==> src/rtl/id_pkg.sv <==
// Shared decode constants, condition codes and control bundle type for the ID stage.
package id_pkg;

  localparam logic [3:0] CmdNop = 4'b0000;
  localparam logic [3:0] CmdMov = 4'b0001;
  localparam logic [3:0] CmdMvn = 4'b1001;
  localparam logic [3:0] CmdAdd = 4'b0010;
  localparam logic [3:0] CmdAdc = 4'b0011;
  localparam logic [3:0] CmdSub = 4'b0100;
  localparam logic [3:0] CmdSbc = 4'b0101;
  localparam logic [3:0] CmdAnd = 4'b0110;
  localparam logic [3:0] CmdOrr = 4'b0111;
  localparam logic [3:0] CmdEor = 4'b1000;

  localparam logic [3:0] OpAnd = 4'b0000;
  localparam logic [3:0] OpEor = 4'b0001;
  localparam logic [3:0] OpSub = 4'b0010;
  localparam logic [3:0] OpAdd = 4'b0100;
  localparam logic [3:0] OpAdc = 4'b0101;
  localparam logic [3:0] OpSbc = 4'b0110;
  localparam logic [3:0] OpTst = 4'b1000;
  localparam logic [3:0] OpCmp = 4'b1010;
  localparam logic [3:0] OpOrr = 4'b1100;
  localparam logic [3:0] OpMov = 4'b1101;
  localparam logic [3:0] OpMvn = 4'b1111;

  typedef enum logic [1:0] {
    MODE_ALU = 2'b00,
    MODE_MEM = 2'b01,
    MODE_BR  = 2'b10,
    MODE_RSV = 2'b11
  } mode_e;

  typedef enum logic [3:0] {
    CondEq, CondNe, CondCs, CondCc, CondMi, CondPl, CondVs, CondVc,
    CondHi, CondLs, CondGe, CondLt, CondGt, CondLe, CondAl, CondNv
  } cond_e;

  typedef struct packed {
    logic       sUpdate;
    logic       branch;
    logic       memW;
    logic       memR;
    logic       wbEn;
    logic [3:0] exeCmd;
  } ctrl_t;

  // nzcv is ordered {N, Z, C, V}.
  function automatic logic condPass(cond_e cond, logic [3:0] nzcv);
    logic n, z, c, v;
    logic pass;
    {n, z, c, v} = nzcv;
    unique case (cond)
      CondEq: pass = z;
      CondNe: pass = ~z;
      CondCs: pass = c;
      CondCc: pass = ~c;
      CondMi: pass = n;
      CondPl: pass = ~n;
      CondVs: pass = v;
      CondVc: pass = ~v;
      CondHi: pass = c & ~z;
      CondLs: pass = ~c | z;
      CondGe: pass = (n == v);
      CondLt: pass = (n != v);
      CondGt: pass = ~z & (n == v);
      CondLe: pass = z | (n != v);
      CondAl: pass = 1'b1;
      CondNv: pass = 1'b0;
    endcase
    return pass;
  endfunction

endpackage

==> src/rtl/id_stage_piped_if.sv <==
// ID/EXE pipeline-register bundle: master is the decode stage, slave is EXE.
interface id_stage_piped_if #(
  parameter int unsigned DATA_W = 32
);
  logic              id_valid;
  logic              s_update;
  logic              branch;
  logic              mem_w;
  logic              mem_r;
  logic              wb_en_o;
  logic [3:0]        exe_cmd;
  logic [DATA_W-1:0] val_rn;
  logic [DATA_W-1:0] val_rm;
  logic [31:0]       pc_o;
  logic [23:0]       imm24;
  logic [3:0]        dest;
  logic              imm;
  logic [11:0]       shift_op;
  logic [3:0]        src1;
  logic [3:0]        src2;

  modport master (
    output id_valid, s_update, branch, mem_w, mem_r, wb_en_o, exe_cmd, val_rn, val_rm,
           pc_o, imm24, dest, imm, shift_op, src1, src2
  );

  modport slave (
    input id_valid, s_update, branch, mem_w, mem_r, wb_en_o, exe_cmd, val_rn, val_rm,
          pc_o, imm24, dest, imm, shift_op, src1, src2
  );
endinterface

==> src/rtl/id_regfile.sv <==
// 16-entry register file: synchronous write, asynchronous dual read with optional
// same-cycle write-through and a selectable reset image.
module id_regfile #(
  parameter int unsigned DATA_W        = 32,
  parameter bit          WB_BYPASS     = 1'b1,
  parameter bit          RF_INIT_INDEX = 1'b1
) (
  input  logic              clk,
  input  logic              rst,
  input  logic              wrEn,
  input  logic [3:0]        wrAddr,
  input  logic [DATA_W-1:0] wrData,
  input  logic [3:0]        rdAddrA,
  input  logic [3:0]        rdAddrB,
  output logic [DATA_W-1:0] rdDataA,
  output logic [DATA_W-1:0] rdDataB
);

  logic [DATA_W-1:0] regsQ [16];

  always_ff @(posedge clk or negedge rst) begin
    if (!rst) begin
      for (int i = 0; i < 16; i++) begin
        regsQ[i] <= RF_INIT_INDEX ? DATA_W'(i) : '0;
      end
    end else if (wrEn) begin
      regsQ[wrAddr] <= wrData;
    end
  end

  always_comb begin
    rdDataA = regsQ[rdAddrA];
    rdDataB = regsQ[rdAddrB];
    if (WB_BYPASS && wrEn && (wrAddr == rdAddrA)) rdDataA = wrData;
    if (WB_BYPASS && wrEn && (wrAddr == rdAddrB)) rdDataB = wrData;
  end

endmodule

==> src/rtl/id_stage_piped.sv <==
// ARM decode stage with the ID/EXE register folded in: register read, control decode,
// condition check and RAW/load-use hazard detection feeding the freeze back to IF.
module id_stage_piped
  import id_pkg::*;
#(
  parameter int unsigned DATA_W        = 32,
  parameter bit          FWD_MODE      = 1'b1,
  parameter bit          WB_BYPASS     = 1'b1,
  parameter bit          RF_INIT_INDEX = 1'b1
) (
  input  logic              clk,
  input  logic              rst,
  input  logic              flush,
  input  logic              if_valid,
  input  logic [31:0]       if_pc,
  input  logic [31:0]       if_instr,
  input  logic [3:0]        status,
  input  logic              wb_en,
  input  logic [3:0]        wb_dest,
  input  logic [DATA_W-1:0] wb_value,
  input  logic              exe_wb_en,
  input  logic              exe_mem_rd,
  input  logic [3:0]        exe_dest,
  input  logic              mem_wb_en,
  input  logic [3:0]        mem_dest,
  output logic              hazard,
  id_stage_piped_if.master  idExe
);

  cond_e       cond;
  mode_e       mode;
  logic        iBit, sBit;
  logic [3:0]  opcode, rnIdx, rdIdx, rmIdx, src2Idx;
  logic        isStore, twoSrc, isMovMvn, useRn, useRm;
  logic        hitExe, hitMem, rawHazard, load;
  ctrl_t       ctrl;
  logic [DATA_W-1:0] rnVal, rmVal;

  assign cond    = cond_e'(if_instr[31:28]);
  assign mode    = mode_e'(if_instr[27:26]);
  assign iBit    = if_instr[25];
  assign opcode  = if_instr[24:21];
  assign sBit    = if_instr[20];
  assign rnIdx   = if_instr[19:16];
  assign rdIdx   = if_instr[15:12];
  assign rmIdx   = if_instr[3:0];

  // Stores read the data register through the second port.
  assign isStore = (mode == MODE_MEM) && !sBit;
  assign src2Idx = isStore ? rdIdx : rmIdx;
  assign twoSrc  = !iBit || isStore;

  always_comb begin
    ctrl = '0;
    unique case (mode)
      MODE_ALU: begin
        ctrl.wbEn    = 1'b1;
        ctrl.sUpdate = sBit;
        case (opcode)
          OpMov:   ctrl.exeCmd = CmdMov;
          OpMvn:   ctrl.exeCmd = CmdMvn;
          OpAdd:   ctrl.exeCmd = CmdAdd;
          OpAdc:   ctrl.exeCmd = CmdAdc;
          OpSub:   ctrl.exeCmd = CmdSub;
          OpSbc:   ctrl.exeCmd = CmdSbc;
          OpAnd:   ctrl.exeCmd = CmdAnd;
          OpOrr:   ctrl.exeCmd = CmdOrr;
          OpEor:   ctrl.exeCmd = CmdEor;
          OpCmp: begin
            ctrl.exeCmd  = CmdSub;
            ctrl.wbEn    = 1'b0;
            ctrl.sUpdate = 1'b1;
          end
          OpTst: begin
            ctrl.exeCmd  = CmdAnd;
            ctrl.wbEn    = 1'b0;
            ctrl.sUpdate = 1'b1;
          end
          default: ctrl = '0;
        endcase
      end
      MODE_MEM: begin
        ctrl.exeCmd = CmdAdd;
        ctrl.memR   = sBit;
        ctrl.wbEn   = sBit;
        ctrl.memW   = !sBit;
      end
      MODE_BR:  ctrl.branch = 1'b1;
      MODE_RSV: ctrl.exeCmd = CmdNop;
    endcase
  end

  assign isMovMvn = (mode == MODE_ALU) && ((opcode == OpMov) || (opcode == OpMvn));
  assign useRn    = if_valid && !ctrl.branch && !isMovMvn;
  assign useRm    = if_valid && twoSrc;
  assign hitExe   = (useRn && (rnIdx == exe_dest)) || (useRm && (src2Idx == exe_dest));
  assign hitMem   = (useRn && (rnIdx == mem_dest)) || (useRm && (src2Idx == mem_dest));

  // With forwarding only a load still in EXE cannot be bypassed in time.
  assign rawHazard = FWD_MODE ? (hitExe && exe_mem_rd)
                              : ((hitExe && exe_wb_en) || (hitMem && mem_wb_en));
  assign hazard    = if_valid && !flush && rawHazard;
  assign load      = if_valid && !flush && !rawHazard && condPass(cond, status);

  id_regfile #(
    .DATA_W       (DATA_W),
    .WB_BYPASS    (WB_BYPASS),
    .RF_INIT_INDEX(RF_INIT_INDEX)
  ) uRegfile (
    .clk    (clk),
    .rst    (rst),
    .wrEn   (wb_en),
    .wrAddr (wb_dest),
    .wrData (wb_value),
    .rdAddrA(rnIdx),
    .rdAddrB(src2Idx),
    .rdDataA(rnVal),
    .rdDataB(rmVal)
  );

  logic              validD, validQ;
  ctrl_t             ctrlD, ctrlQ;
  logic [DATA_W-1:0] valRnD, valRnQ, valRmD, valRmQ;
  logic [31:0]       pcD, pcQ;
  logic [23:0]       imm24D, imm24Q;
  logic [3:0]        destD, destQ, src1D, src1Q, src2D, src2Q;
  logic              immD, immQ;
  logic [11:0]       shiftD, shiftQ;

  // Bubbles clear data fields as well so idle slots read as all-zero.
  always_comb begin
    validD = 1'b0;
    ctrlD  = '0;
    valRnD = '0;
    valRmD = '0;
    pcD    = '0;
    imm24D = '0;
    destD  = '0;
    immD   = 1'b0;
    shiftD = '0;
    src1D  = '0;
    src2D  = '0;
    if (load) begin
      validD = 1'b1;
      ctrlD  = ctrl;
      valRnD = rnVal;
      valRmD = rmVal;
      pcD    = if_pc;
      imm24D = if_instr[23:0];
      destD  = rdIdx;
      immD   = iBit;
      shiftD = if_instr[11:0];
      src1D  = rnIdx;
      src2D  = src2Idx;
    end
  end

  always_ff @(posedge clk or negedge rst) begin
    if (!rst) begin
      validQ <= 1'b0;
      ctrlQ  <= '0;
      valRnQ <= '0;
      valRmQ <= '0;
      pcQ    <= '0;
      imm24Q <= '0;
      destQ  <= '0;
      immQ   <= 1'b0;
      shiftQ <= '0;
      src1Q  <= '0;
      src2Q  <= '0;
    end else begin
      validQ <= validD;
      ctrlQ  <= ctrlD;
      valRnQ <= valRnD;
      valRmQ <= valRmD;
      pcQ    <= pcD;
      imm24Q <= imm24D;
      destQ  <= destD;
      immQ   <= immD;
      shiftQ <= shiftD;
      src1Q  <= src1D;
      src2Q  <= src2D;
    end
  end

  assign idExe.id_valid = validQ;
  assign idExe.s_update = ctrlQ.sUpdate;
  assign idExe.branch   = ctrlQ.branch;
  assign idExe.mem_w    = ctrlQ.memW;
  assign idExe.mem_r    = ctrlQ.memR;
  assign idExe.wb_en_o  = ctrlQ.wbEn;
  assign idExe.exe_cmd  = ctrlQ.exeCmd;
  assign idExe.val_rn   = valRnQ;
  assign idExe.val_rm   = valRmQ;
  assign idExe.pc_o     = pcQ;
  assign idExe.imm24    = imm24Q;
  assign idExe.dest     = destQ;
  assign idExe.imm      = immQ;
  assign idExe.shift_op = shiftQ;
  assign idExe.src1     = src1Q;
  assign idExe.src2     = src2Q;

endmodule

==> src/flat_wrapper.sv <==
// flat-port wrapper written by rule: the top's interface ports become plain ports
module id_stage_piped_flat import id_pkg::*;
#(
  parameter int unsigned DATA_W        = 32,
  parameter bit          FWD_MODE      = 1'b1,
  parameter bit          WB_BYPASS     = 1'b1,
  parameter bit          RF_INIT_INDEX = 1'b1
)
  (clk, rst, flush, if_valid, if_pc, if_instr, status, wb_en, wb_dest, wb_value, exe_wb_en, exe_mem_rd, exe_dest, mem_wb_en, mem_dest, hazard, idExe_id_valid, idExe_s_update, idExe_branch, idExe_mem_w, idExe_mem_r, idExe_wb_en_o, idExe_exe_cmd, idExe_val_rn, idExe_val_rm, idExe_pc_o, idExe_imm24, idExe_dest, idExe_imm, idExe_shift_op, idExe_src1, idExe_src2);
  id_stage_piped_if #(.DATA_W(DATA_W)) idExe_i ();
  input  logic clk;
  input  logic rst;
  input  logic flush;
  input  logic if_valid;
  input  logic [31:0] if_pc;
  input  logic [31:0] if_instr;
  input  logic [3:0] status;
  input  logic wb_en;
  input  logic [3:0] wb_dest;
  input  logic [DATA_W-1:0] wb_value;
  input  logic exe_wb_en;
  input  logic exe_mem_rd;
  input  logic [3:0] exe_dest;
  input  logic mem_wb_en;
  input  logic [3:0] mem_dest;
  output logic hazard;
  output wire logic [$bits(idExe_i.id_valid)-1:0] idExe_id_valid;
  output wire logic [$bits(idExe_i.s_update)-1:0] idExe_s_update;
  output wire logic [$bits(idExe_i.branch)-1:0] idExe_branch;
  output wire logic [$bits(idExe_i.mem_w)-1:0] idExe_mem_w;
  output wire logic [$bits(idExe_i.mem_r)-1:0] idExe_mem_r;
  output wire logic [$bits(idExe_i.wb_en_o)-1:0] idExe_wb_en_o;
  output wire logic [$bits(idExe_i.exe_cmd)-1:0] idExe_exe_cmd;
  output wire logic [$bits(idExe_i.val_rn)-1:0] idExe_val_rn;
  output wire logic [$bits(idExe_i.val_rm)-1:0] idExe_val_rm;
  output wire logic [$bits(idExe_i.pc_o)-1:0] idExe_pc_o;
  output wire logic [$bits(idExe_i.imm24)-1:0] idExe_imm24;
  output wire logic [$bits(idExe_i.dest)-1:0] idExe_dest;
  output wire logic [$bits(idExe_i.imm)-1:0] idExe_imm;
  output wire logic [$bits(idExe_i.shift_op)-1:0] idExe_shift_op;
  output wire logic [$bits(idExe_i.src1)-1:0] idExe_src1;
  output wire logic [$bits(idExe_i.src2)-1:0] idExe_src2;
  assign idExe_id_valid = idExe_i.id_valid;
  assign idExe_s_update = idExe_i.s_update;
  assign idExe_branch = idExe_i.branch;
  assign idExe_mem_w = idExe_i.mem_w;
  assign idExe_mem_r = idExe_i.mem_r;
  assign idExe_wb_en_o = idExe_i.wb_en_o;
  assign idExe_exe_cmd = idExe_i.exe_cmd;
  assign idExe_val_rn = idExe_i.val_rn;
  assign idExe_val_rm = idExe_i.val_rm;
  assign idExe_pc_o = idExe_i.pc_o;
  assign idExe_imm24 = idExe_i.imm24;
  assign idExe_dest = idExe_i.dest;
  assign idExe_imm = idExe_i.imm;
  assign idExe_shift_op = idExe_i.shift_op;
  assign idExe_src1 = idExe_i.src1;
  assign idExe_src2 = idExe_i.src2;
  id_stage_piped #(.DATA_W(DATA_W), .FWD_MODE(FWD_MODE), .WB_BYPASS(WB_BYPASS), .RF_INIT_INDEX(RF_INIT_INDEX)) u_core (.clk(clk), .rst(rst), .flush(flush), .if_valid(if_valid), .if_pc(if_pc), .if_instr(if_instr), .status(status), .wb_en(wb_en), .wb_dest(wb_dest), .wb_value(wb_value), .exe_wb_en(exe_wb_en), .exe_mem_rd(exe_mem_rd), .exe_dest(exe_dest), .mem_wb_en(mem_wb_en), .mem_dest(mem_dest), .hazard(hazard), .idExe(idExe_i));
endmodule
==> config.mk <==
export PLATFORM = asap7
export DESIGN_NAME = id_stage_piped_flat
export DESIGN_NICKNAME = d
export VERILOG_FILES = /design/src/rtl/id_pkg.sv /design/src/rtl/id_stage_piped_if.sv /design/src/rtl/id_regfile.sv /design/src/rtl/id_stage_piped.sv /design/src/flat_wrapper.sv
export SDC_FILE = /design/constraint.sdc
export NUM_CORES = 1
export LEC_CHECK = 0
export BUFFER_PORTS_ARGS = -buffer_cell BUFx2_ASAP7_75t_R
export CORE_MARGIN = 1
export CORE_UTILIZATION = 46
export CORNER = BC
export DETAILED_ROUTE_END_ITERATION = 12
export PLACE_DENSITY_LB_ADDON = 0.25
export SYNTH_ARGS = -nofsm -noshare
export SYNTH_HDL_FRONTEND = slang
export SYNTH_HIERARCHICAL = 1
export SYNTH_MINIMUM_KEEP_SIZE = 0
export SYNTH_SLANG_ARGS = --single-unit
==> constraint.sdc <==
# times in ps, capacitances in fF
create_clock -name clk -period 400 [get_ports clk]
set_input_delay 20 -clock clk [delete_from_list [all_inputs] [get_ports clk]]
set_output_delay 20 -clock clk [all_outputs]
set_load 5 [all_outputs]
==> asap7_excerpts/config.mk <==
# Excerpt of asap7/config.mk
# A value set with ?= is a default, which the design's own settings replace.
export DONT_USE_CELLS          = *x1p*_ASAP7* *xp*_ASAP7*
export DONT_USE_CELLS          += SDF* ICG*
export IO_PLACER_H             ?= M4
export IO_PLACER_V             ?= M5
export MIN_ROUTING_LAYER       ?= M2
export MIN_CLK_ROUTING_LAYER   ?= M4
export MAX_ROUTING_LAYER       ?= M7
==> asap7_excerpts/tech.lef <==
# Excerpt of asap7/lef/asap7_tech_1x_201209.lef
LAYER M1
  TYPE ROUTING ;
  DIRECTION VERTICAL ;
  PITCH 0.036 ;
  WIDTH 0.018 ;
END M1
LAYER M2
  TYPE ROUTING ;
  DIRECTION HORIZONTAL ;
  WIDTH 0.018 ;
  PITCH 0.045 0.036 ;
END M2
LAYER M3
  TYPE ROUTING ;
  DIRECTION VERTICAL ;
  PITCH 0.036 ;
  WIDTH 0.018 ;
END M3
LAYER M4
  TYPE ROUTING ;
  DIRECTION HORIZONTAL ;
  PITCH 0.048 ;
  WIDTH 0.024 ;
END M4
LAYER M5
  TYPE ROUTING ;
  DIRECTION VERTICAL ;
  PITCH 0.048 ;
  WIDTH 0.024 ;
END M5
LAYER M6
  TYPE ROUTING ;
  DIRECTION HORIZONTAL ;
  PITCH 0.064 ;
  WIDTH 0.032 ;
END M6
LAYER M7
  TYPE ROUTING ;
  DIRECTION VERTICAL ;
  PITCH 0.064 ;
  WIDTH 0.032 ;
  TYPE ROUTING ;
  DIRECTION VERTICAL ;
END M7
# Excerpt of asap7/lef/asap7sc7p5t_28_R_1x_220121a.lef
SITE asap7sc7p5t
  CLASS CORE ;
  SIZE 0.054 BY 0.270 ;
END asap7sc7p5t
==> asap7_excerpts/setRC.tcl <==
# Excerpt of asap7/setRC.tcl
# Resistance in kohm and capacitance in fF, per um of wire. Final timing uses extracted values instead.
set_layer_rc -layer M2 -resistance 4.62311E-02 -capacitance 1.84542E-01
set_layer_rc -layer M3 -resistance 3.63251E-02 -capacitance 1.53955E-01
set_layer_rc -layer M4 -resistance 2.03083E-02 -capacitance 1.89434E-01
set_layer_rc -layer M5 -resistance 1.93005E-02 -capacitance 1.71593E-01
set_layer_rc -layer M6 -resistance 1.18619E-02 -capacitance 1.76146E-01
set_layer_rc -layer M7 -resistance 1.25311E-02 -capacitance 1.47030E-01
set_wire_rc -signal -resistance 3.23151E-02 -capacitance 1.73323E-01
set_wire_rc -clock -resistance 5.13971E-02 -capacitance 1.44549E-01
==> asap7_excerpts/cells.lib <==
/* Parts of the Liberty data used for synthesis and timing (excerpt, values as in the source).
   Cells: for some kinds of gate, the type with the most instances after synthesis (run 1). It also
   covers part of the worst setup path after synthesis (run 1). Some of that path's arcs have their
   delay table, with only the index points near the path's slews and loads. The other tables are
   samples, cut to their first index points. Units and nominal conditions, the same in each file,
   are given once. Everything else is left out. */
/* asap7/lib/NLDM/asap7sc7p5t_AO_RVT_FF_nldm_211120.lib.gz */
library (asap7sc7p5t_AO_RVT_FF_nldm_211120) {
  delay_model : table_lookup;
  capacitive_load_unit (1,ff);
  leakage_power_unit : "1pW";
  time_unit : "1ps";
  voltage_unit : "1V";
  input_threshold_pct_fall : 50;
  input_threshold_pct_rise : 50;
  nom_temperature : 0;
  nom_voltage : 0.77;
  output_threshold_pct_fall : 50;
  output_threshold_pct_rise : 50;
  slew_lower_threshold_pct_fall : 10;
  slew_lower_threshold_pct_rise : 10;
  slew_upper_threshold_pct_fall : 90;
  slew_upper_threshold_pct_rise : 90;
  operating_conditions (PVT_0P77V_0C) {
    process : 1;
    temperature : 0;
    voltage : 0.77;
  }
  lu_table_template (delay_template_7x7_x1) {
    variable_1 : input_net_transition;
    variable_2 : total_output_net_capacitance;
  }
  cell (AO21x1_ASAP7_75t_R) {
    area : 0.08748;
    leakage_power () {
      value : 82.0151;
    }
    pin (Y) {
      direction : output;
      function : "(A1 * A2) + (B)";
      timing () {
        related_pin : "A2";
        timing_sense : positive_unate;
        timing_type : combinational;
        cell_fall (delay_template_7x7_x1) {
          index_1 ("10, 20, 40");
          index_2 ("0.72, 1.44, 2.88");
          values ( \
            "14.8948, 17.0571, 20.8193", \
            "17.4909, 19.6835, 23.4778", \
            "21.1703, 23.4258, 27.2584" \
          );
        }
      }
    }
    pin (A1) {
      direction : input;
      capacitance : 0.620008;
    }
    pin (A2) {
      direction : input;
      capacitance : 0.634173;
    }
    pin (B) {
      direction : input;
      capacitance : 0.634463;
    }
  }
}
/* asap7/lib/NLDM/asap7sc7p5t_INVBUF_RVT_FF_nldm_220122.lib.gz */
library (asap7sc7p5t_INVBUF_RVT_FF_nldm_211120) {
  lu_table_template (delay_template_7x7_x1) {
    variable_1 : input_net_transition;
    variable_2 : total_output_net_capacitance;
  }
  cell (BUFx4f_ASAP7_75t_R) {
    area : 0.11664;
    pin (Y) {
      direction : output;
      function : "A";
      timing () {
        related_pin : "A";
        timing_sense : positive_unate;
        timing_type : combinational;
        cell_fall (delay_template_7x7_x1) {
          index_1 ("5, 10");
          index_2 ("5.76, 11.52");
          values ( \
            "15.0062, 18.7808", \
            "16.6978, 20.4654" \
          );
        }
      }
    }
    pin (A) {
      direction : input;
      capacitance : 1.08995;
    }
  }
}
/* asap7/lib/NLDM/asap7sc7p5t_OA_RVT_FF_nldm_211120.lib.gz */
library (asap7sc7p5t_OA_RVT_FF_nldm_211120) {
  cell (OA211x2_ASAP7_75t_R) {
    area : 0.11664;
    leakage_power () {
      value : 109.87;
    }
    pin (Y) {
      direction : output;
      function : "(A1 * B * C) + (A2 * B * C)";
    }
    pin (A1) {
      direction : input;
      capacitance : 0.541166;
    }
    pin (A2) {
      direction : input;
      capacitance : 0.570419;
    }
    pin (B) {
      direction : input;
      capacitance : 0.437017;
    }
    pin (C) {
      direction : input;
      capacitance : 0.447261;
    }
  }
}
/* asap7/lib/NLDM/asap7sc7p5t_SIMPLE_RVT_FF_nldm_211120.lib.gz */
library (asap7sc7p5t_SIMPLE_RVT_FF_nldm_250407) {
  lu_table_template (delay_template_7x7) {
    variable_1 : input_net_transition;
    variable_2 : total_output_net_capacitance;
  }
  cell (AND4x1_ASAP7_75t_R) {
    area : 0.10206;
    pin (Y) {
      direction : output;
      function : "(A * B * C * D)";
      timing () {
        related_pin : "B";
        timing_sense : positive_unate;
        timing_type : combinational;
        cell_rise (delay_template_7x7) {
          index_1 ("20, 40");
          index_2 ("0.72, 1.44, 2.88");
          values ( \
            "23.2168, 26.0965, 30.9288", \
            "26.3191, 29.2817, 34.2178" \
          );
        }
      }
    }
    pin (A) {
      direction : input;
      capacitance : 0.65759;
    }
    pin (B) {
      direction : input;
      capacitance : 0.613859;
    }
    pin (C) {
      direction : input;
      capacitance : 0.612111;
    }
    pin (D) {
      direction : input;
      capacitance : 0.630056;
    }
  }
  cell (NAND2x1_ASAP7_75t_R) {
    area : 0.08748;
    cell_leakage_power : 73.0228;
    leakage_power () {
      value : 73.0228;
    }
    pin (Y) {
      direction : output;
      function : "(!A) + (!B)";
    }
    pin (A) {
      direction : input;
      capacitance : 1.07898;
    }
    pin (B) {
      direction : input;
      capacitance : 1.08055;
    }
  }
  cell (NOR2x1_ASAP7_75t_R) {
    area : 0.08748;
    cell_leakage_power : 45.8729;
    leakage_power () {
      value : 45.8729;
    }
    pin (Y) {
      direction : output;
      function : "(!A * !B)";
    }
    pin (A) {
      direction : input;
      capacitance : 1.08944;
    }
    pin (B) {
      direction : input;
      capacitance : 1.10419;
    }
  }
  cell (XOR2x2_ASAP7_75t_R) {
    area : 0.16038;
    pin (Y) {
      direction : output;
      function : "(A * !B) + (!A * B)";
      timing () {
        related_pin : "B";
        timing_sense : non_unate;
        timing_type : combinational;
        cell_rise (delay_template_7x7) {
          index_1 ("10, 20, 40");
          index_2 ("1.44, 2.88");
          values ( \
            "25.3921, 28.0178", \
            "28.3523, 30.9757", \
            "32.7811, 35.3928" \
          );
        }
      }
    }
    pin (A) {
      direction : input;
      capacitance : 0.995826;
    }
    pin (B) {
      direction : input;
      capacitance : 1.08174;
    }
  }
}
/* asap7/lib/NLDM/asap7sc7p5t_SEQ_RVT_FF_nldm_220123.lib */
library (asap7sc7p5t_SEQ_RVT_FF_nldm_220123) {
  power_lut_template (passive_power_template_7x1) {
    variable_1 : input_transition_time;
  }
  cell (DFFASRHQNx1_ASAP7_75t_R) {
    area : 0.37908;
    leakage_power () {
      value : 190.671;
    }
    pin (QN) {
      direction : output;
      function : "IQN";
    }
    pin (CLK) {
      direction : input;
      capacitance : 0.503152;
      internal_power () {
        when : "(!D * !RESETN * !SETN * !QN)";
        rise_power (passive_power_template_7x1) {
          index_1 ("5, 10");
          values ( \
            "0.3345, 0.32966" \
          );
        }
      }
    }
    pin (D) {
      direction : input;
      capacitance : 0.623429;
    }
    pin (RESETN) {
      direction : input;
      capacitance : 0.802909;
    }
    pin (SETN) {
      direction : input;
      capacitance : 1.16446;
    }
    ff (IQN,IQNN) {
      clear : "!SETN";
      clocked_on : "CLK";
      next_state : "!D";
      preset : "!RESETN";
    }
  }
}
Word-level counts from Yosys, hierarchy flattened
Index checks and enable logic that the tools add are counted.

Register bits after elaboration: 667. Latch bits: 0. RAM bits: 0. Bits in read-only memories: 0. Input port bits: 120. Output and inout port bits: 156. Word-level logic and storage cells: 142. Memories: 0.

$add $sub $neg: 0. $mul: 0. Div/mod/pow operators: 0. Order comparisons: 4. Equal/unequal tests: 33. Shift operators: 0. Multiplexer cells: 31. Bitwise gates (word level): 11. Reductions and logical operators: 31.

Operators by type and width (count): $bwmux W512 (1); $mux W32 (10); $bmux W32 S4 (2); $demux W32 S4 (1); $eq A4 B4 Y1 const B (13); $pmux W4 S9 (1); $eq A4 B3 Y1 const B (7); $mux W24 (1); $eq A4 B4 Y1 (4); $mux W4 (4); $pmux W1 S16 (1); $ge A5 B5 Y1 const B (3); $logic_and A1 B1 Y1 (15); $not A4 Y5 (3); $eq A4 B2 Y1 const B (3); $mux W12 (1); $mux W9 (1); $reduce_or A9 Y1 (1); $eq A4 B1 Y1 const B (2); $logic_not A4 Y1 (2); $pmux W4 S2 (1); $logic_not A1 Y1 (6); $pmux W3 S2 (1); $reduce_or A2 Y1 (3); 12 further kinds (23).

Longest topological paths before layout
Gate-level depths: netlist (run 1).

Depth in word-level cells: 12. Mapped depth: 14. Mapped depth without buffers: 10.

Hierarchy
The synthesis (run 1) kept the hierarchy.

Modules (own cells, without submodules): id_regfile (instances 1, cells an instance 3716, area an instance 479.026 sq um, seq. area each 194.089 sq um); id_stage_piped (instances 1, cells an instance 572, area an instance 86.489 sq um, seq. area each 51.176 sq um).

Least setup slack after synthesis (run 1)
OpenSTA, ideal clock, no wires.

Path kind: input-to-reg. Start point: input if_instr[26]. End point: register u_core.valRmQ[12] (netlist: u_core/idExe.val_rm[12]). Library setup time: 15.0 ps. Data arrival time: 256.5 ps. Required time: 385.0 ps. Slack: 128.5 ps. Stages: 13. Path buffers: 5. Cells stage by stage: BUFx6f > INVx2 > OR3x2 > AO21x1 > BUFx6f > BUFx4f > XOR2x2 > OR5x1 > BUFx3 > BUFx2 > AND4x1 > AO221x1 > AND4x1.

Elaborated cells between the ends (all ways): 29. Those cells by class: 4 x eq/ne; 7 x mux; 1 x bitwise; 17 x reduce/logical.

RTL lines: start: declaration (RTL line flat_wrapper.sv:16) `input logic [31:0] if_instr;`; $eq A2 B1 Y1 (*) (RTL line id_stage_piped.sv:49) `assign isStore = (mode == MODE_MEM) && !sBit;`; $logic_and A1 B1 Y1 (*) (RTL line id_stage_piped.sv:49); $mux W4 (*) (RTL line id_stage_piped.sv:50) `assign src2Idx = isStore ? rdIdx : rmIdx;`; named net u_core.src2Idx[2] (RTL line id_stage_piped.sv:33) `logic [3:0] opcode, rnIdx, rdIdx, rmIdx, src2Idx;`; $not A4 Y5 (not written as such) (RTL line id_regfile.sv:33) `rdDataB = regsQ[rdAddrB];`; $bmux W32 S4 (RTL line id_regfile.sv:33); $mux W32 (not written as such) (2 in series) (RTL line id_regfile.sv:33); $mux W32 (*) (RTL line id_regfile.sv:35) `if (WB_BYPASS && wrEn && (wrAddr == rdAddrB)) rdDataB = wrData;`; named net u_core.rmVal[12] (RTL line id_stage_piped.sv:37) `logic [DATA_W-1:0] rnVal, rmVal;`; $mux W32 (*) (RTL line id_stage_piped.sv:143) `if (load) begin`; named net u_core.valRmD[12] (RTL line id_stage_piped.sv:123) `logic [DATA_W-1:0] valRnD, valRnQ, valRmD, valRmQ;`; end signal: assignment (RTL line id_stage_piped.sv:175) `valRmQ <= valRmD;`; end: declaration (RTL line id_stage_piped.sv:123).

The timed path passes the listed nets; every way through them passes the cells marked *. The select of a mux whose other input is x is not followed. A chain may end at the register's enable or synchronous reset.

Worst setup path after layout (run 1)
Start point: input if_instr[26]. End point: output hazard.

Elaborated cells between the ends (all ways): 19. Those cells by class: 3 x eq/ne; 2 x mux; 14 x reduce/logical.

RTL lines: $eq A2 B1 Y1 (RTL line id_stage_piped.sv:49); $logic_and A1 B1 Y1 (RTL line id_stage_piped.sv:49); $mux W4 (RTL line id_stage_piped.sv:50); named net u_core.src2Idx[1] (RTL line id_stage_piped.sv:33); $eq A4 B4 Y1 (RTL line id_stage_piped.sv:96) `assign hitExe = (useRn && (rnIdx == exe_dest)) || (useRm && (src2Idx == exe_dest));`; $logic_and A1 B1 Y1 (RTL line id_stage_piped.sv:96); $logic_or A1 B1 Y1 (RTL line id_stage_piped.sv:96); $logic_and A1 B1 Y1 (RTL line id_stage_piped.sv:100) `assign rawHazard = FWD_MODE ? (hitExe && exe_mem_rd)`; $logic_and A1 B1 Y1 (RTL line id_stage_piped.sv:102) `assign hazard = if_valid && !flush && rawHazard;`; end: declaration (RTL line flat_wrapper.sv:26) `output logic hazard;`.

The timed path passes the listed nets, and every way through them passes these cells.

Cells and area after synthesis (run 1), for the excerpt's cell types
Cells by type: DFFASRHQNx1 (count 647, area of all instances 245.265 sq um); AO21x1 (count 600, area of all instances 52.488 sq um); NOR2x1 (count 554, area of all instances 48.464 sq um); NAND2x1 (count 481, area of all instances 42.078 sq um); OA211x2 (count 476, area of all instances 55.521 sq um); AND4x1 (count 158, area of all instances 16.125 sq um); XOR2x2 (count 10, area of all instances 1.604 sq um); BUFx4f (count 7, area of all instances 0.816 sq um); types not in the excerpt (30) (count 1355, area of all instances 103.154 sq um); all cells (count 4288, area of all instances 565.514 sq um).

Slew, load and delay along the worst setup path after synthesis (run 1)
OpenSTA, ideal clock, no wires.

Path kind: input-to-reg. Input arrival: 20.0 ps.

Arc by arc: BUFx6f (pins A->Y, edges rise->rise, input transition 0.0 ps, fanout 10, output load 7.40 fF, arc delay 12.2 ps, output arrival 32.2 ps); INVx2 (pins A->Y, edges rise->fall, input transition 10.7 ps, fanout 3, output load 1.83 fF, arc delay 6.3 ps, output arrival 38.4 ps); OR3x2 (pins A->Y, edges fall->fall, input transition 7.2 ps, fanout 7, output load 5.24 fF, arc delay 30.1 ps, output arrival 68.5 ps); AO21x1 (pins A2->Y, edges fall->fall, input transition 19.8 ps, fanout 1, output load 1.33 fF, arc delay 19.3 ps, output arrival 87.8 ps); BUFx6f (pins A->Y, edges fall->fall, input transition 10.2 ps, fanout 4, output load 3.66 fF, arc delay 13.9 ps, output arrival 101.7 ps); BUFx4f (pins A->Y, edges fall->fall, input transition 6.5 ps, fanout 10, output load 6.90 fF, arc delay 16.3 ps, output arrival 117.9 ps); XOR2x2 (pins B->Y, edges fall->rise, input transition 11.9 ps, fanout 2, output load 1.85 fF, arc delay 26.7 ps, output arrival 144.6 ps); OR5x1 (pins E->Y, edges rise->rise, input transition 10.2 ps, fanout 1, output load 0.69 fF, arc delay 16.1 ps, output arrival 160.8 ps); BUFx3 (pins A->Y, edges rise->rise, input transition 8.1 ps, fanout 8, output load 5.16 fF, arc delay 16.5 ps, output arrival 177.3 ps); BUFx2 (pins A->Y, edges rise->rise, input transition 13.5 ps, fanout 10, output load 6.14 fF, arc delay 22.2 ps, output arrival 199.5 ps); AND4x1 (pins B->Y, edges rise->rise, input transition 21.1 ps, fanout 1, output load 0.53 fF, arc delay 22.6 ps, output arrival 222.1 ps); AO221x1 (pins C->Y, edges rise->rise, input transition 9.4 ps, fanout 1, output load 0.66 fF, arc delay 14.7 ps, output arrival 236.9 ps); AND4x1 (pins A->Y, edges rise->rise, input transition 9.5 ps, fanout 1, output load 0.62 fF, arc delay 19.7 ps, output arrival 256.5 ps).

Data arrival time: 256.5 ps. Required time: 385.0 ps. Slack: 128.5 ps.

==> flow_summary.yaml, run 1 <==
route:
  wirelength_mm: 16.0
  post_drt_wl_per_cell_um: 2.85
  drc_errors: 0
  drtAntennaViolNets: 0
  viasPerCell: 8.08
  dr.pass1.iters: 4
  vias: 45400
  drtIter0Drc: 1486
floorplanning:
  coreArea_um2: 1220
  fp-row-count: 129
  die_y_um: 37.1
  die_w_um: 37.1
  ios: 276
  die_area_um2: 1370
  start_util_pct: 46.4
hold_path:
  min_to: "u_core/idExe.val_rm[22]"
  worstHoldStart: "wb_value[22]"
  worstHoldPathType: "in -> reg"
  hold_depth: 5
clock_tree:
  clock_sinks: 647
  cts_max_level: 2
  cts_buffers: 35
  clock_latency_ps: 77
  post_cts_resized: 0
  cts_tree: "built"
  cts_setup_buffers: 0
  root_buffer: "BUFx8"
  clk_pin_slew_ps: 15
  cts_max_path_buffers: 3
logic_synthesis:
  yosysSeqAreaShare_pct: 43.4
  synth_top_area_cell: "DFFASRHQNx1"
  synth.top_cells.by_area: "DFFASRHQNx1 (43%), OA211x2 (9.8%), AO21x1 (9.3%)"
  ys_warn_count: 34
  synth.top_cell.area_share_pct: 43.4
  synth_area_um2: 566
  synthCells: 4288
  synth_seq_cells: 647
  yosysUniqueCellTypes: 38
  avgSynthCellArea_um2: 0.132
timing:
  min_period_over_period_pct: 88.3
  setup_viol: 0
  hold_viol_final: 0
  finalSetupTns_ps: 0
  skew_ps: 7.85
  final_max_slew_viol_count: 0
  fmax_ghz: 2.83
  tightest_slew_ps: 278
  grt_setup_unrepaired: "no"
  worst_slack_ps: 46.9
  fin_crit_ps: 353
  max_slew_margin_pct: 13.0
power_and_ir_drop:
  power_density_nw_per_um2: 11800
  peakVddDrop_mv: 6.06
  power_leakage_nw: 319
worst_setup_path:
  end_kind: "primary output"
  r2r-end: "u_core/idExe.val_rn[26]"
  path_common_cell: "BUFx2"
  start_kind: "primary input"
  critical_path_arrival_ps: 333
  cpPeakStageDelay_ps: 41
  critPathMaxFanout: 49
  rr_startpoint: "u_core/uRegfile/regsQ[154]"
  rrSetupSlack_ps: 207
  required_ps: 380
  ff2ff_path_depth: 6
  cp_slowest_cell: "AO21x2"
  cp_cell_sequence: "BUFx2 > BUFx2 > BUFx2 > INVx2 > OR3x2 > AO21x2 > BUFx6f > AO222x2 > OA31x2 > BUFx6f > NOR2x1 > BUFx2"
  crit_type: "in -> out"
placement:
  numPortBuffers: 269
  dp_hpwl_mm: 9.29
  gp_congestion: 0.581
  dpl_worst_slack_ps: 69.3
cells_and_area:
  fillers: 6046
  multiInputGateArea_um2: 265
  syn_to_final_growth_pct: 13.6
  drive_gt1_share_pct: 28.0
  finalNetCount: 5396
  seq_area_um2: 245
  n_antenna_cell: 0
outcome:
  status: "finished clean"
grt:
  grt_use_total_pct: 13.4
  grt_pass1_wl_mm: 23.2
  grt_overflow: 0
  grt_pass1_vias: 38000
  grt_max_degree: 93
run:
  maxCapViolations: 0
==> final cells by class <==
cell class | count | share of cell area (%)
clock buffer | 46 | 2.05
clock inverter | 17 | 0.270
inverter | 421 | 2.88
multi-input combinational | 2749 | 41.3
sequential | 647 | 38.2
tap | 323 | 1.47
tie | 647 | 4.41
timing repair buffer | 775 | 9.44
==> logic make-up (layout without fill, tap and decap cells) <==
family          after synthesis  in the layout  synth area share [%]
flops                       647            647                  43.4
compound gates             1197           1197                  21.9
simple gates               1534           1534                  24.5
buf+inv                     890           1259                  9.76
xor+xnor                     18             18                 0.518
other cells                   2            647                0.0155
==> report_power, final <==
part	total, mW	internal [mW]	switching, mW	leakage, nW
clock	1.87	0.961	0.910	14.3
combinational	2.53	1.36	1.17	231
sequential	3.18	2.68	0.505	73.9
total	7.58	5.00	2.59	319
==> flip-flops by register name, summed over array words and instances, names as in the netlist, 3 cells and up <==
signal / count
u_core/idExe.dest: 3
u_core/idExe.exe_cmd: 4
u_core/idExe.imm24: 7
u_core/idExe.pc_o: 32
u_core/idExe.shift_op: 11
u_core/idExe.src1: 3
u_core/idExe.src2: 4
u_core/idExe.val_rm: 32
u_core/idExe.val_rn: 32
u_core/uRegfile/regsQ: 512
==> worst max-delay path: cells and delay by family <==
kind,cells,cell delay [ps]
buf+inv,7,138
compound gates,3,108
simple gates,2,45
==> Yosys cell counts (all sizes together) <==
cell and count:
AND2 47, AO33 1, NOR2 554, AO211 1, AND5 8, OA31 1, XOR2 13, AOI21 3
BUF 469, INV 421, AO32 1, AND4 198, AO222 1, OR3 226, DFFASRHQN 647, AO21 601
OR5 3, OA211 476, OAI22 2, AO221 64, AND3 14, OR4 1, TIEHI 2, NAND2 481
OAI21 3, XNOR2 5, NOR3 2, OA21 43
==> metal layers <==
metal,global-route usage [%],up-vias,share of wire (%),wire length [um]
M4,4.10,212,15,2460
M5,1.50,8,1.5,239
M7,0,-,0,0
M6,0,0,0.019,3
M3,26.3,3943,47,7520
M1,-,15800,-,-
M2,34.0,25500,36,5790
==> cell usage in the layout (no fill, tap or decap), types with 43 or more instances in the layout <==
master and n:
BUFx2 662, DFFASRHQNx1 647, TIEHIx1 647, AO21x1 597
NOR2x1 554, NAND2x1 481, OA211x2 476, INVx1 417
OR3x1 224, AND4x1 155, BUFx3 71, AO221x1 63
AND2x2 45, OA21x2 43, AND4x2 43
==> metrics by stage <==
step | cell area, um2 | power, mW | utilization, % | hold slack (ps) | instances
CTS | 642 | 7.55 | 52.7 | 0.577 | 5625
global placement | 599 | 5.59 | 49.1 | 28.0 | 5167
detailed placement | 599 | 5.62 | 49.1 | 26.3 | 5167
global route | 642 | 7.78 | 52.7 | 2.17 | 5625
floorplan | 594 | 5.31 | - | -5.79 | 4933
finish | 642 | 7.58 | 52.7 | 8.08 | 5625
==> worst max-delay path by stage <==
stage | from | end
6_report | if_instr[26] | hazard
5_1_grt | if_instr[27] | hazard
4_1_cts | if_instr[26] | hazard
3_5_place_dp | if_instr[26] | u_core/idExe.val_rm[24]
3_3_place_gp | if_instr[26] | u_core/idExe.val_rm[24]
2_1_floorplan | if_instr[26] | u_core/idExe.val_rm[12]
==> timing repair <==
item	in CTS	in global routing
hold buffers	395	0
hold endpoints to repair	704	0
setup endpoints to repair	0	0
Note: power is estimated with default switching activity, not from simulation.
==> run 2: changes to the inputs <==
--- a/config.mk
+++ b/config.mk
@@ -10,6 +10,7 @@
 export CORE_UTILIZATION = 46
 export CORNER = BC
 export DETAILED_ROUTE_END_ITERATION = 12
+export GPL_TIMING_DRIVEN = 0
 export PLACE_DENSITY_LB_ADDON = 0.25
 export SYNTH_ARGS = -nofsm -noshare
 export SYNTH_HDL_FRONTEND = slang
==> run 2 against run 1 <==
  * Cell area grew 4.0%
  * Register-to-register slack lost 5 ps
  * Clock skew rose by 0.51 ps
  * Hold slack got worse by 2.9 ps
  * Combinational power up 11%
  * Core utilization rose by 2.1 points
  * Critical path depth increased by 4
  * First-iteration DRC count increased by 29%
  * Die area unchanged
==> flow_summary.yaml, run 2 (synthesis results as in run 1) <==
timing:
  fin_crit_ps: 320
  grt_setup_unrepaired: "no"
  setup_viol: 0
  min_period_over_period_pct: 80.0
  fmax_ghz: 3.12
  skew_ps: 8.36
  tightest_slew_ps: 296
  final_max_slew_viol_count: 0
  max_slew_margin_pct: 7.62
  hold_viol_final: 0
cells_and_area:
  postLayoutCoreUtil_pct: 54.8
  syn_to_final_growth_pct: 18.1
  finalNetCount: 5752
  multiInputGateArea_um2: 265
  n_antenna_cell: 0
  fillers: 6335
  largest_register: "u_core/uRegfile/regsQ"
  seq_area_um2: 245
  final_cells: 5981
  drive_gt1_share_pct: 32.2
  largest_register_ffs: 512
  mostFrequentLayoutCells: "BUFx2 (1036), DFFASRHQNx1 (647), TIEHIx1 (647)"
  final_common_cell: "BUFx2"
grt:
  grt_overflow: 0
  grt_max_degree: 123
  grt_pass1_vias: 42200
  grt_pass1_wl_mm: 29.7
  grt_use_total_pct: 18.4
worst_setup_path:
  rr_startpoint: "u_core/uRegfile/regsQ[410]"
  ff2ff_path_depth: 6
  cpPeakStageDelay_ps: 39
  rrSetupSlack_ps: 201
  cp_slowest_cell: "BUFx2"
  cp_cell_sequence: "BUFx2 > BUFx2 > BUFx6f > BUFx2 > INVx2 > OR3x2 > AO21x1 > BUFx6f > BUFx4f > INVx1 > BUFx2 > BUFx2 > AND2x2 > BUFx4f > AO221x1 > AND4x1"
  r2r-end: "u_core/idExe.val_rm[26]"
  start_kind: "primary input"
  crit_type: "in -> reg"
  end_kind: "flop"
  critPathMaxFanout: 10
  path_common_cell: "BUFx2"
  required_ps: 459
  crit_family: "buffers and inverters"
  critical_path_arrival_ps: 379
  path_buf_inv: 11
power_and_ir_drop:
  p_seq_share_pct: 41.0
  power.switching_mw: 2.85
  pwr-share-clk_pct: 23.6
  internal_power_mw: 5.05
  power_frac_comb_pct: 35.4
  peakVddDrop_mv: 4.21
  power_density_nw_per_um2: 11800
  power_leakage_nw: 337
  swShare_pct: 36.1
  total_power_mw: 7.90
route:
  drc_errors: 0
  post_drt_wl_per_cell_um: 3.70
  drtAntennaViolNets: 0
  viasPerCell: 8.66
  vias: 51800
  drtIter0Drc: 1923
  dr.pass1.iters: 5
  wirelength_mm: 22.1
floorplanning:
  ios: 276
  fp-row-count: 129
  die_w_um: 37.1
  coreArea_um2: 1220
  die_y_um: 37.1
  start_util_pct: 46.4
  die_area_um2: 1370
clock_tree:
  cts_tree: "built"
  clock_sinks: 647
  cts_max_level: 2
  root_buffer: "BUFx8"
  clock_latency_ps: 81
  cts_buffers: 36
  clk_pin_slew_ps: 14
  cts_setup_buffers: 0
  cts_max_path_buffers: 3
hold_path:
  hold_depth: 4
  worstHoldPathType: "in -> reg"
  min_to: "u_core/uRegfile/regsQ[42]"
  worstHoldStart: "wb_value[10]"
placement:
  dp.cells: 5490
  gp_congestion: 0.689
  numPortBuffers: 228
  dp_hpwl_mm: 15.8
run:
  maxCapViolations: 0
outcome:
  status: "finished clean"
==> run 2: worst min-delay path: stages <==
cell and delay, ps:
BUFx2 10, BUFx2 17, BUFx2 27, AO21x1 21
==> run 2: worst max path at each step <==
| stage | from | endpoint | slack [ps] | cells after the start |
|---|---|---|---|---|
| floorplan | if_instr[26] | u_core/idExe.val_rm[12] | 128 | 13 |
| global placement | rst | u_core/uRegfile/regsQ[384] | -795 | 1 |
| detailed placement | if_instr[20] | u_core/idExe.val_rm[23] | 65 | 12 |
| CTS | if_instr[26] | hazard | 92 | 12 |
| global route | if_instr[26] | hazard | 82 | 12 |
| finish | if_instr[26] | u_core/idExe.val_rm[30] | 80 | 16 |
==> run 2: final cells by class <==
cell class | count | share of cell area [%]
Timing Repair Buffer | 661 | 7.49
Clock inverter | 14 | 0.223
Multi-Input combinational cell | 2749 | 39.7
Sequential cell | 647 | 36.7
Buffer | 469 | 5.51
Tap cell | 323 | 1.41
Inverter | 421 | 2.76
Tie cell | 647 | 4.24
Clock buffer | 50 | 1.97
==> run 2: power groups by stage <==
stage	registers [mW]	clock network, mW	logic (mW)
6_report	3.24	1.87	2.80
5_1_grt	3.25	1.92	2.85
4_1_cts	3.22	1.86	2.71
3_5_place_dp	3.26	0	2.59
3_3_place_gp	3.34	0	2.56
2_1_floorplan	3.18	0	2.13
==> run 2: per-layer routing <==
layer  GRT usage (%)  routed length [um]
M7             0.365                  54
M6             0.219                 105
M5              5.73                1130
M4              10.5                4620
M3              35.2                9960
M2              39.4                6250
==> run 2: metrics by stage <==
| step | cell area (um2) | hold slack, ps | worst slack (ps) | setup TNS [ps] |
|---|---|---|---|---|
| final | 668 | 5.22 | 80.0 | 0 |
| after global routing | 668 | 1.46 | 82.5 | 0 |
| after CTS | 668 | 0.0323 | 91.7 | 0 |
| after detailed placement | 622 | 25.0 | 65.2 | 0 |
| after global placement | 620 | 30.8 | -795 | -300407 |
| after floorplan | 594 | -5.79 | 128 | 0 |
==> run 2: repair_timing <==
action,in CTS,in global routing
hold buffers,427,0
setup endpoints to repair,0,0
hold endpoints to repair,838,0
==> run 3: changes to the inputs <==
==> constraint.sdc (replaced) <==
# times in ps, capacitances in fF
create_clock -name clk -period 325 [get_ports clk]
set_input_delay 16.25 -clock clk [delete_from_list [all_inputs] [get_ports clk]]
set_output_delay 16.25 -clock clk [all_outputs]
set_load 5 [all_outputs]
==> run 3 against run 2 <==
  * The flow now finishes with violations (max-slew violations)
  * Highest routed layer unchanged
  * Cell area grew 0.44%
  * Critical path depth grew 2
  * Die area is the same
  * Hold slack gained 1.2 ps
  * Register-to-register slack lost 77 ps
  * Non-clock buffer count grew 40
  * Flip-flop and latch count is the same
  * Largest power group unchanged
  * Routed wire length grew 0.33%
  * Combinational power grew 23%
  * Global-route usage grew 0.063 points
  * Clock-buffer cell count is the same
  * Sequential share of layout area shrank 0.16 points
  * Largest cell class unchanged
==> flow_summary.yaml, run 3 (synthesis results as in run 1) <==
outcome:
  status: "finished, violations left"
  violations: "max-slew violations"
clock_tree:
  root_buffer: "BUFx8"
  clock_latency_ps: 81
  cts_tree: "built"
  cts_max_level: 2
  clock_sinks: 647
  cts_max_path_buffers: 3
  cts-hold-fix-buffers: 467
  cts_buffers: 36
  clk_pin_slew_ps: 15
  cts_setup_buffers: 0
worst_setup_path:
  required_ps: 384
  critical_path_arrival_ps: 384
  end_kind: "flop"
  start_kind: "primary input"
  rrSetupSlack_ps: 124
  critPathMaxFanout: 10
  crit_type: "in -> reg"
cells_and_area:
  largest_register: "u_core/uRegfile/regsQ"
  largest_register_ffs: 512
  final_cells: 6021
  drive_gt1_share_pct: 32.7
  n_antenna_cell: 0
  multiInputGateArea_um2: 265
  seq_area_um2: 245
  finalNetCount: 5792
  final_common_cell: "BUFx2"
  mostFrequentLayoutCells: "BUFx2 (1076), DFFASRHQNx1 (647), TIEHIx1 (647)"
  fillers: 6313
  syn_to_final_growth_pct: 18.6
  fin_area_um2: 671
  postLayoutCoreUtil_pct: 55.0
placement:
  numPortBuffers: 228
  dp.cells: 5490
  gp_congestion: 0.689
  dp_hpwl_mm: 15.8
  placed_area_um2: 622
grt:
  grt_pass1_vias: 42600
  grt_use_total_pct: 18.5
  grt_pass1_wl_mm: 29.9
  grt_overflow: 0
  grt_max_degree: 123
floorplanning:
  ios: 276
  coreArea_um2: 1220
  die_area_um2: 1370
  start_util_pct: 46.4
  fp-row-count: 129
  die_y_um: 37.1
  die_w_um: 37.1
timing:
  grt_setup_unrepaired: "no"
  tightest_slew_ps: 325
  min_period_over_period_pct: 100
  skew_ps: 9.55
  fmax_ghz: 3.08
  fin_crit_ps: 325
  final_max_slew_viol_count: 16
  hold_viol_final: 0
  max_slew_margin_pct: -1.64
  hold_ws_ps: 6.46
  setup_viol: 0
power_and_ir_drop:
  power_density_nw_per_um2: 14500
  pwr-share-clk_pct: 23.6
  peakVddDrop_mv: 5.45
  internal_power_mw: 6.22
  power_leakage_nw: 338
  p_seq_share_pct: 40.9
  power_frac_comb_pct: 35.5
  total_power_mw: 9.73
  power.switching_mw: 3.52
  swShare_pct: 36.1
hold_path:
  worstHoldPathType: "in -> reg"
route:
  drtAntennaViolNets: 0
  vias: 52000
  wirelength_mm: 22.2
  viasPerCell: 8.63
  drc_errors: 0
  drtIter0Drc: 1961
  dr.pass1.iters: 5
  post_drt_wl_per_cell_um: 3.69
run:
  maxCapViolations: 0
==> run 3: final cells by class <==
type | count | area share, %
tie cells | 647 | 4.22
inverters | 421 | 2.75
flip-flops and latches | 647 | 36.6
multi-input cells | 2749 | 39.5
well taps | 323 | 1.40
plain buffers | 469 | 5.48
clock inverters | 14 | 0.222
repair buffers | 701 | 7.89
clock buffers | 50 | 1.97
==> run 3: through the flow <==
stage | setup WS [ps] | setup TNS [ps]
finish | 0.0572 | 0
global route | 5.72 | 0
global placement | -866 | -346533
detailed placement | -6.09 | -36.2
floorplan | 57.2 | 0
CTS | 17.0 | 0
==> run 3: per-layer routing <==
metal | GRT usage (%) | up-vias | wire length (um)
M2 | 39.4 | 28100 | 6250
M5 | 5.80 | 102 | 1140
M4 | 10.5 | 789 | 4600
M7 | 0.365 | - | 59
M3 | 35.4 | 6366 | 10000
M6 | 0.219 | 30 | 106
M1 | - | 16600 | -
==> run 3: final timing paths <==
| kind | startpoint | to | depth (start not counted) |
|---|---|---|---|
| min reg2reg | u_core/uRegfile/regsQ[402] | u_core/uRegfile/regsQ[402] | 2 |
| max reg2reg | u_core/uRegfile/regsQ[410] | u_core/idExe.val_rm[26] | 6 |
| min in group asynchronous | rst | u_core/idExe.val_rn[23] | 7 |
| max | if_instr[27] | u_core/idExe.val_rm[21] | 18 |
| min | if_instr[5] | u_core/idExe.shift_op[5] | 7 |
| max in group asynchronous | rst | u_core/uRegfile/regsQ[289] | 9 |
==> run 3: critical path: stages <==
cell and delay (ps):
BUFx2 11, BUFx2 13, BUFx2 13, BUFx2 15, BUFx2 17, INVx1 22, AND4x1 30, AOI21x1 13
INVx1 14, BUFx4f 20, BUFx4f 23, BUFx3 26, BUFx3 27, AO21x1 17, AO21x1 17, OA21x2 21
AO221x1 23, AND4x1 25
==> run 3: power groups by stage <==
stage / sequential (mW) / combinational [mW] / clock, mW
after global placement: 4.11 / 3.15 / 0
after floorplan: 3.91 / 2.62 / 0
after CTS: 3.96 / 3.35 / 2.28
after detailed placement: 4.01 / 3.19 / 0
after global routing: 4.00 / 3.52 / 2.37
final: 3.98 / 3.45 / 2.30
